File: src/rtl/fastram_sdio_cycle_ctrl.sv
// Decodes 68000 bus cycles against the autoconfig bases and runs either an SRAM
// cycle with wait states or an SDIO request/ack handshake with a timeout.
module fastram_sdio_cycle_ctrl #(
  parameter int RAM_WAIT     = 1,
  parameter int SDIO_TIMEOUT = 255
) (
  input  logic       CLK,
  input  logic       RESET,
  input  logic       AS_CPU_n,
  input  logic       UDS_n,
  input  logic       LDS_n,
  input  logic       RW_n,
  input  logic [7:0] A_HIGH,
  input  logic       JP4,
  input  logic [2:0] BASE_RAM,
  input  logic [7:0] BASE_SDIO,
  input  logic       RAM_CONFIGURED_n,
  input  logic       SDIO_CONFIGURED_n,
  input  logic       SDIO_ACK,
  output logic       RAM_CE_n,
  output logic       RAM_OE_n,
  output logic [1:0] RAM_WE_n,
  output logic       SDIO_REQ,
  output logic       DTACK_n,
  output logic       BERR_n
);

  // state   | meaning
  // IDLE    | waiting for a new address strobe, decode runs here
  // RAM     | SRAM strobes active, counting wait states
  // SREQ    | one-cycle SDIO request pulse
  // SWAIT   | waiting for SDIO_ACK, timeout timer running
  // ACK     | DTACK_n held until the CPU drops AS
  // BERR    | BERR_n held until the CPU drops AS
  // RELEASE | cycle not ours, wait for AS to go away
  typedef enum logic [2:0] {
    S_IDLE, S_RAM, S_SREQ, S_SWAIT, S_ACK, S_BERR, S_RELEASE
  } state_e;

  localparam logic [3:0] RAM_WAIT_C = 4'(RAM_WAIT);
  localparam logic [7:0] TIMEOUT_C  = 8'(SDIO_TIMEOUT);

  state_e     state_q, state_d;
  logic [3:0] cnt_q, cnt_d;
  logic [7:0] tmr_q, tmr_d;
  logic [2:0] meta_q, sync_q;
  logic       ram_ce_n_q, ram_ce_n_d;
  logic       ram_oe_n_q, ram_oe_n_d;
  logic [1:0] ram_we_n_q, ram_we_n_d;
  logic       sdio_req_q, sdio_req_d;
  logic       dtack_n_q, dtack_n_d;
  logic       berr_n_q, berr_n_d;
  logic       as_s, uds_s, lds_s;
  logic       ram_hit, sdio_hit;

  assign as_s  = sync_q[2];
  assign uds_s = sync_q[1];
  assign lds_s = sync_q[0];

  assign ram_hit  = !RAM_CONFIGURED_n &&
                    (JP4 ? (A_HIGH[7] == BASE_RAM[2]) : (A_HIGH[7:6] == BASE_RAM[2:1]));
  assign sdio_hit = !SDIO_CONFIGURED_n && (A_HIGH == BASE_SDIO);

  always_ff @(posedge CLK) begin
    if (RESET) begin
      state_q    <= S_IDLE;
      cnt_q      <= '0;
      tmr_q      <= '0;
      meta_q     <= 3'b111;
      sync_q     <= 3'b111;
      ram_ce_n_q <= 1'b1;
      ram_oe_n_q <= 1'b1;
      ram_we_n_q <= 2'b11;
      sdio_req_q <= 1'b0;
      dtack_n_q  <= 1'b1;
      berr_n_q   <= 1'b1;
    end else begin
      state_q    <= state_d;
      cnt_q      <= cnt_d;
      tmr_q      <= tmr_d;
      meta_q     <= {AS_CPU_n, UDS_n, LDS_n};
      sync_q     <= meta_q;
      ram_ce_n_q <= ram_ce_n_d;
      ram_oe_n_q <= ram_oe_n_d;
      ram_we_n_q <= ram_we_n_d;
      sdio_req_q <= sdio_req_d;
      dtack_n_q  <= dtack_n_d;
      berr_n_q   <= berr_n_d;
    end
  end

  // Every exit from a cycle requires as_s high, so a cycle is never decoded twice.
  always_comb begin
    state_d = state_q;
    cnt_d   = cnt_q;
    tmr_d   = tmr_q;
    case (state_q)
      S_IDLE: begin
        if (!as_s) begin
          if (ram_hit) begin
            state_d = S_RAM;
            cnt_d   = RAM_WAIT_C;
          end else if (sdio_hit) begin
            state_d = S_SREQ;
          end else begin
            state_d = S_RELEASE;
          end
        end
      end
      S_RAM: begin
        if (as_s)              state_d = S_IDLE;
        else if (cnt_q == '0)  state_d = S_ACK;
        else                   cnt_d   = cnt_q - 4'd1;
      end
      S_SREQ: begin
        if (as_s) begin
          state_d = S_IDLE;
        end else begin
          state_d = S_SWAIT;
          tmr_d   = TIMEOUT_C;
        end
      end
      S_SWAIT: begin
        if (as_s)              state_d = S_IDLE;
        else if (SDIO_ACK)     state_d = S_ACK;
        else if (tmr_q == '0)  state_d = S_BERR;
        else                   tmr_d   = tmr_q - 8'd1;
      end
      S_ACK, S_BERR, S_RELEASE: begin
        if (as_s) state_d = S_IDLE;
      end
      default: state_d = S_IDLE;
    endcase
  end

  always_comb begin
    ram_ce_n_d = ram_ce_n_q;
    ram_oe_n_d = ram_oe_n_q;
    ram_we_n_d = ram_we_n_q;
    sdio_req_d = 1'b0;
    dtack_n_d  = dtack_n_q;
    berr_n_d   = berr_n_q;
    if (state_d == S_IDLE) begin
      ram_ce_n_d = 1'b1;
      ram_oe_n_d = 1'b1;
      ram_we_n_d = 2'b11;
      dtack_n_d  = 1'b1;
      berr_n_d   = 1'b1;
    end else begin
      case (state_q)
        S_IDLE: begin
          if (state_d == S_RAM) begin
            ram_ce_n_d = 1'b0;
            ram_oe_n_d = !RW_n;
            ram_we_n_d = {RW_n | uds_s, RW_n | lds_s};
          end else if (state_d == S_SREQ) begin
            sdio_req_d = 1'b1;
          end
        end
        // Data strobes trail AS on writes, so byte enables track them live.
        S_RAM: begin
          ram_we_n_d = {RW_n | uds_s, RW_n | lds_s};
          if (state_d == S_ACK) dtack_n_d = 1'b0;
        end
        S_SWAIT: begin
          if (state_d == S_ACK)  dtack_n_d = 1'b0;
          if (state_d == S_BERR) berr_n_d  = 1'b0;
        end
        default: ;
      endcase
    end
  end

  assign RAM_CE_n = ram_ce_n_q;
  assign RAM_OE_n = ram_oe_n_q;
  assign RAM_WE_n = ram_we_n_q;
  assign SDIO_REQ = sdio_req_q;
  assign DTACK_n  = dtack_n_q;
  assign BERR_n   = berr_n_q;

endmodule

File: config.mk
export PLATFORM = asap7
export DESIGN_NAME = fastram_sdio_cycle_ctrl
export DESIGN_NICKNAME = d
export VERILOG_FILES = /design/src/rtl/fastram_sdio_cycle_ctrl.sv
export SDC_FILE = /design/constraint.sdc
export NUM_CORES = 1
export LEC_CHECK = 0
export ABC_AREA = 1
export BUFFER_PORTS_ARGS = -buffer_cell BUFx2_ASAP7_75t_R
export CORE_ASPECT_RATIO = 1.4
export CORE_MARGIN = 1
export CORE_UTILIZATION = 36
export CORNER = WC
export CTS_CLUSTER_DIAMETER = 50
export DETAILED_ROUTE_END_ITERATION = 16
export GPL_TIMING_DRIVEN = 0
export PLACE_DENSITY_LB_ADDON = 0.12
export SLEW_MARGIN = 20
export SYNTH_ARGS = -nofsm -noshare
export SYNTH_HDL_FRONTEND = slang
export SYNTH_SLANG_ARGS = --single-unit
File: constraint.sdc
# times in ps, capacitances in fF
create_clock -name CLK -period 1266 [get_ports CLK]
set_clock_uncertainty 10 [all_clocks]
set_input_delay 63.3 -clock CLK [delete_from_list [all_inputs] [get_ports CLK]]
set_output_delay 63.3 -clock CLK [all_outputs]
set_load 5 [all_outputs]
==> results of run 1 <==
worst max-delay path by stage:
| stage | startpoint | endpoint | depth (start not counted) |
|---|---|---|---|
| floorplan | state_q[2] | tmr_q[2] | 8 |
| global placement | state_q[2] | tmr_q[2] | 8 |
| detailed placement | state_q[2] | tmr_q[2] | 8 |
| CTS | state_q[2] | tmr_q[2] | 8 |
| global route | state_q[2] | tmr_q[2] | 8 |
| finish | state_q[2] | tmr_q[2] | 8 |
layout by cell type, fill, tap and decap left out:
master and count:
BUFx2 42, INVx1 35, DFFHQNx1 28, NOR2x1 28, NAND2x1 27, AOI21x1 19, OAI21x1 16, OA21x2 16
AO21x1 8, XNOR2x2 7, NOR2x2 6, NAND3x1 6, XOR2x2 5, AND2x2 5, AND3x1 5, OR2x2 5
NAND2x2 4, OR3x1 3, BUFx6f 2, INVx4 2, INVx2 2, AO21x2 1, AND4x1 1, AND3x4 1
AND2x4 1, NOR3x1 1, INVx3 1
critical path: stages, from the launching register on:
cell,delay [ps]
DFFHQNx1,141
INVx2,40
NOR2x1,32
NAND2x1,21
AO21x1,42
NOR2x1,56
OA21x2,49
AO21x1,26
AND2x4,28
registers in the layout, summed over array words and instances (netlist names):
name,count
meta_q,3
BERR_n,1
sync_q,3
RAM_CE_n,1
cnt_q,4
RAM_OE_n,1
DTACK_n,1
state_q,3
RAM_WE_n,2
SDIO_REQ,1
tmr_q,8
cells by family (layout without fill, tap and decap cells):
family	count (synthesis)	in the layout	synth area share [%]
buffers and inverters	43	84	7.99
flip-flops	28	28	28.9
XOR/XNOR	12	12	6.80
AND/OR/NAND/NOR	93	93	33.3
AO/OA/AOI/OAI	60	60	23.0
layer usage:
metal,share of wire [%],wire length [microns],global-route usage [%]
M2,37,173,9.80
M3,54,252,12.4
M4,4.7,22,1.40
M5,4.9,23,1.91
M6,0,0,0
M7,0,0,0
power by group:
part           internal (uW)  switching, uW  total, uW
Sequential              20.8          0.265       21.2
Combinational           3.72           4.27       8.32
Clock                   2.24           6.57       8.82
Total                   26.8           11.1       38.3
area by class of cell:
cell class | instances | area, sq um
Tap cell | 76 | 2.22
Fill cell | 442 | 43.0
Inverter | 39 | 1.82
Timing Repair Buffer | 37 | 2.70
Multi-Input combinational cell | 165 | 17.9
Sequential cell | 28 | 8.16
Clock buffer | 3 | 0.219
Buffer | 4 | 0.437
Clock inverter | 1 | 0.0729
metrics by stage:
stage / instance area, sq um / util, %
global route: 33.5 / 43.8
finish: 33.5 / 43.8
global placement: 33.0 / 43.1
floorplan: 28.3 / -
CTS: 33.5 / 43.8
detailed placement: 33.0 / 43.1
what timing repair did:
item                                   CTS  global route
endpoints found under the hold margin    3             0
gates resized for setup                  0             0
hold buffers                             3             0
==> metrics.txt, run 1 <==
Peak VDD IR 0.369 mV; Static Leak 0.413 uW; port buffer count 34; final cell count without fillers 353; post-synthesis register bit count 28; Yosys top cell area share 28.9%; status complete, no violations; RSZ-0062 raised after global routing false; Vias 1894; routability congestion estimate 0.529; wire per inst 1.33 microns; root buf cell BUFx2; hold_sp AS_CPU_n; CTS clk-pin slew, worst paths 78 ps; # rows 38; H-tree depth 1; Final #Nets 307; I/O pins 36; final critical-path share of the clock period 36.7%; Ys Warns 1; insertion delay to the later sink of the worst-skew pair 80 ps; Worst Setup Start Kind register; Ant. Diodes 0; residual DRC count 0; Most used DFF post-synth DFFHQNx1; clock sink count 28; Yosys cell types 26; Post-CTS Setup Inserts 0; CP Max Fanout 8; pre-CTS setup slack 816 ps; r2r worst-path depth 8; crit path DAT 518 ps; DIE AREA 119 sq um; most frequent cells after synthesis INVx1, DFFHQNx1, NOR2x1, NAND2x1, AOI21x1; die width 9.49 microns; FFs w/ async S/R, synth 0%; Vias/cell 5.37; syn avg cell area 0.120 sq um; worst setup margin 801 ps; CP Capture Type register; largest net degree at the start of global routing 17; synthesized area 28.3 sq um; number of endpoints failing setup at the final stage 0; sequential-to-total area share from yosys stat 28.9%; setup TNS 0 ps; initial core utilization 37.0%; worst min path class primary input to register; Core ar. 76.5 sq um; most common cell in the synthesized netlist INVx1; WL final 470 microns; DRT iter0 DRCs 14; total chip power 38.3 uW; Slew @ Worst Pin 119 ps; Final Max Tran Viols 0; max-cap viol count 0; vias in the first global route 1980; Hold Crit Depth 3; WHS 18.7 ps; Hold Vio Cnt, Final 0; cts bufs inserted 3; CTS tree done; DP Cell Count 346; fmax 2150 MHz; area grow syn2layout 18.4%; Die Span Y 12.5 microns; GR Util All Layers 5.30%; number of iterations in the first detailed-routing pass 2; Crit path required time 1319 ps; GRT overflow 0; antenna viol nets, final 0; cell taking the most area after synthesis DFFHQNx1; top post-synthesis cells by area DFFHQNx1, NOR2x1, NAND2x1, AOI21x1, OAI21x1; Hold Crit Endpoint meta_q[2]; share of cells above drive strength 1 36.1%; critical path type register to register; crit path time final 465 ps; Slew HR 62.7%; worst-case clock buffer depth 2; hpwl dp 398 microns; R2R Path End tmr_q[2]; Cells after Synth 236; FF-to-FF setup slack 801 ps; Mapped Nets 265; R2R Path Start state_q[2]; first-pass GRT wire length 798 microns; Power Density 1140 mW/mm^2
No activity file was read; power rests on OpenSTA's default activity.
==> run 2, diff against run 1 <==
Settings changed: ABC_AREA 1 to 0.
Clock period 1266 ps to 389 ps, I/O delays scaled along.
==> metrics.txt, run 2 <==
max-cap viol count 0 (unchanged); CP Max Fanout 6 (-2); most common cell in the synthesized netlist DFFHQNx1; Yosys top cell area share 35.5% (+6.6 points); Static Leak 0.433 uW (+4.7%); GRT overflow 0 (unchanged); crit path DAT 511 ps (-7 ps); GR Util All Layers 6.26% (+0.96 points); Slew HR 75.2% (+12 points); Hold Vio Cnt, Final 0 (unchanged); R2R Path End DTACK_n; initial core utilization 37.4% (+0.41 points); CP Capture Type register; CTS tree done; total chip power 118 uW (+210%); port buffer count 33 (-2.9%); Die Span Y 11.5 microns (-8.3%); M4 Routed Length 41 microns (+86%); worst setup margin -43.3 ps (-845 ps); Power Density 3800 mW/mm^2 (+230%); Cells after Synth 180 (-24%); FFs w/ async S/R, synth 0% (unchanged); first-pass GRT wire length 815 microns (+2.1%); Final Max Tran Viols 0 (unchanged); final critical-path share of the clock period 111% (+74 points); number of iterations in the first detailed-routing pass 3 (+1); slowest cell on the critical path DFFHQNx1; Mapped Nets 209 (-21%); FF-to-FF setup slack -43 ps (-845 ps); CTS clk-pin slew, worst paths 74 ps (-3 ps); critical path type register to register; Filler cells 336 (-24%); share of cells above drive strength 1 52.8% (+17 points); wire per inst 1.54 microns (+16%); insertion delay to the later sink of the worst-skew pair 80 ps (about the same); sequential-to-total area share from yosys stat 35.5% (+6.6 points); I/O pins 36 (unchanged); top post-synthesis cells by area DFFHQNx1, AOI21x1, XOR2x2, OA211x2, NAND2x1; Final #Nets 284 (-7.5%); Ys Warns 1 (unchanged); H-tree depth 1 (unchanged); Bufs and invs on worst path 3 (+2); max reg flops 8 (unchanged); DIE AREA 100 sq um (-15%); RSZ-0062 raised after global routing true; synthesized area 23.0 sq um (-19%); CP delay by family, top simple AND/OR/NAND/NOR gates; Vias 1867 (-1.4%); crit-path cells BUFx3 > BUFx2 > AND5x1 > OR3x1 > OAI21x1 > AOI21x1 > BUFx2 > AND4x2 > OAI21x1; final cell count without fillers 322 (-8.8%); M2 WL 155 microns (-10%); Hold Crit Depth 4 (+1); hpwl dp 376 microns (-5.5%); largest net degree at the start of global routing 17 (unchanged); max incr delay on CP 100 ps (-40 ps); antenna viol nets, final 0 (unchanged); Largest regs tmr_q: 8 flops, cnt_q: 4 flops; Hold Crit Endpoint SDIO_REQ; root buf cell BUFx2; cell taking the most area after synthesis DFFHQNx1; setup TNS -248 ps (-248 ps); Ant. Diodes 0 (unchanged); number of endpoints failing setup at the final stage 10 (+10); crit path time final 432 ps (-32.2 ps); storage element area 8.16 sq um (unchanged); Multi-input gate area 13.3 sq um (-26%); r2r worst-path depth 9 (+1); residual DRC count 0 (unchanged); Yosys cell types 33 (+27%); DRT iter0 DRCs 12 (-2); Vias/cell 5.80 (+8.1%); Worst Setup Start Kind register; syn avg cell area 0.128 sq um (+6.6%); # rows 34 (-11%); die width 8.75 microns (-7.8%); violated checks negative setup slack; cts bufs inserted 3 (unchanged); fmax 2310 MHz (+7.5%); worst min path class primary input to register; Slew @ Worst Pin 79.4 ps (-39.9 ps); R2R Path Start state_q[2]; hold_sp JP4; Core ar. 61.5 sq um (-20%); worst-case clock buffer depth 2 (unchanged); DR WL M3 285 microns (+13%); commonest non-fill, non-tap cells in the layout BUFx2, DFFHQNx1, INVx1; area grow syn2layout 34.7%; commonest non-fill, non-tap cell in the layout BUFx2; vias in the first global route 1884 (-4.8%); most frequent cells after synthesis DFFHQNx1, INVx1, NAND2x1, AOI21x1; Crit path required time 467 ps (-852 ps); clock sink count 28 (unchanged); routability congestion estimate 0.540 (+2.0%); DP Cell Count 281 (-19%); WL final 496 microns (+5.5%); status finished, violations left; post-synthesis register bit count 28 (unchanged); Most used DFF post-synth DFFHQNx1; Peak VDD IR 1.02 mV (+180%); Reg with most FFs tmr_q
run 2: changes by cell type after synthesis, moves of 9 or more:
cell     delta
NOR2x1     -20
NAND2x1    -16
INVx1      -14
OAI21x1    -11
AOI21x1     -9
OA211x2     +9
run 2: timing repair:
action	in CTS	in global routing
setup buffers	22	5
gates resized for setup	9	4
hold endpoints to repair	10	0
hold buffers	13	0
pin swaps	16	10
setup endpoints to repair	12	13
run 2: logic make-up after synthesis:
family | count (synthesis) | share of synthesized area, %
flip-flops | 28 | 35.5
AO/OA/AOI/OAI | 48 | 23.8
buffers and inverters | 31 | 8.12
AND/OR/NAND/NOR | 63 | 25.5
XOR/XNOR | 10 | 7.04
run 2: through the flow:
step / hold WS [ps] / setup WS, ps / utilization [%] / area, sq um
after floorplan: 25.8 / -41.2 / - / 23.1
after global placement: 42.5 / -65.9 / 44.8 / 27.5
after detailed placement: 41.4 / -68.2 / 44.8 / 27.5
after CTS: 2.76 / -44.9 / 49.6 / 30.5
after global routing: 0.0356 / -52.2 / 50.4 / 31.0
final: 3.45 / -43.3 / 50.4 / 31.0
run 2: worst min-delay path, stage by stage:
cell and delay [ps]:
BUFx2 19, OA211x2 46, NAND2x1 17, AND4x1 25
run 2: cell type report:
type,count,share of cell area (%)
clock buffer,3,0.706
tap,68,6.40
clock inverter,1,0.235
timing repair buffer,73,17.9
inverter,21,3.06
buffer,7,2.54
sequential,28,26.4
multi-input combinational,121,42.8
run 2: worst max-delay path by stage:
stage                     startpoint  cells past startpoint  endpoint
after floorplan             tmr_q[4]                      7  cnt_q[3]
after global placement      tmr_q[3]                      7  cnt_q[3]
after detailed placement  state_q[1]                      7  cnt_q[3]
after CTS                 state_q[2]                      7  cnt_q[1]
after global routing      state_q[2]                      8  cnt_q[1]
final                     state_q[2]                      9   DTACK_n
run 2: layer usage:
metal | global-route usage (%) | vias up | share of wire [%]
M1 | - | 769 | -
M2 | 10.2 | 974 | 31
M3 | 15.5 | 107 | 57
M4 | 2.38 | 17 | 8.3
M5 | 1.90 | 0 | 2.8
M6 | 0 | 0 | 0
M7 | 0 | - | 0
run 2: power breakdown:
| group | total [uW] | switching (uW) | internal (uW) |
|---|---|---|---|
| clock network | 28.2 | 20.9 | 7.29 |
| registers | 68.4 | 0.574 | 67.7 |
| logic | 21.2 | 8.82 | 12.0 |
| total | 118 | 30.3 | 87.0 |
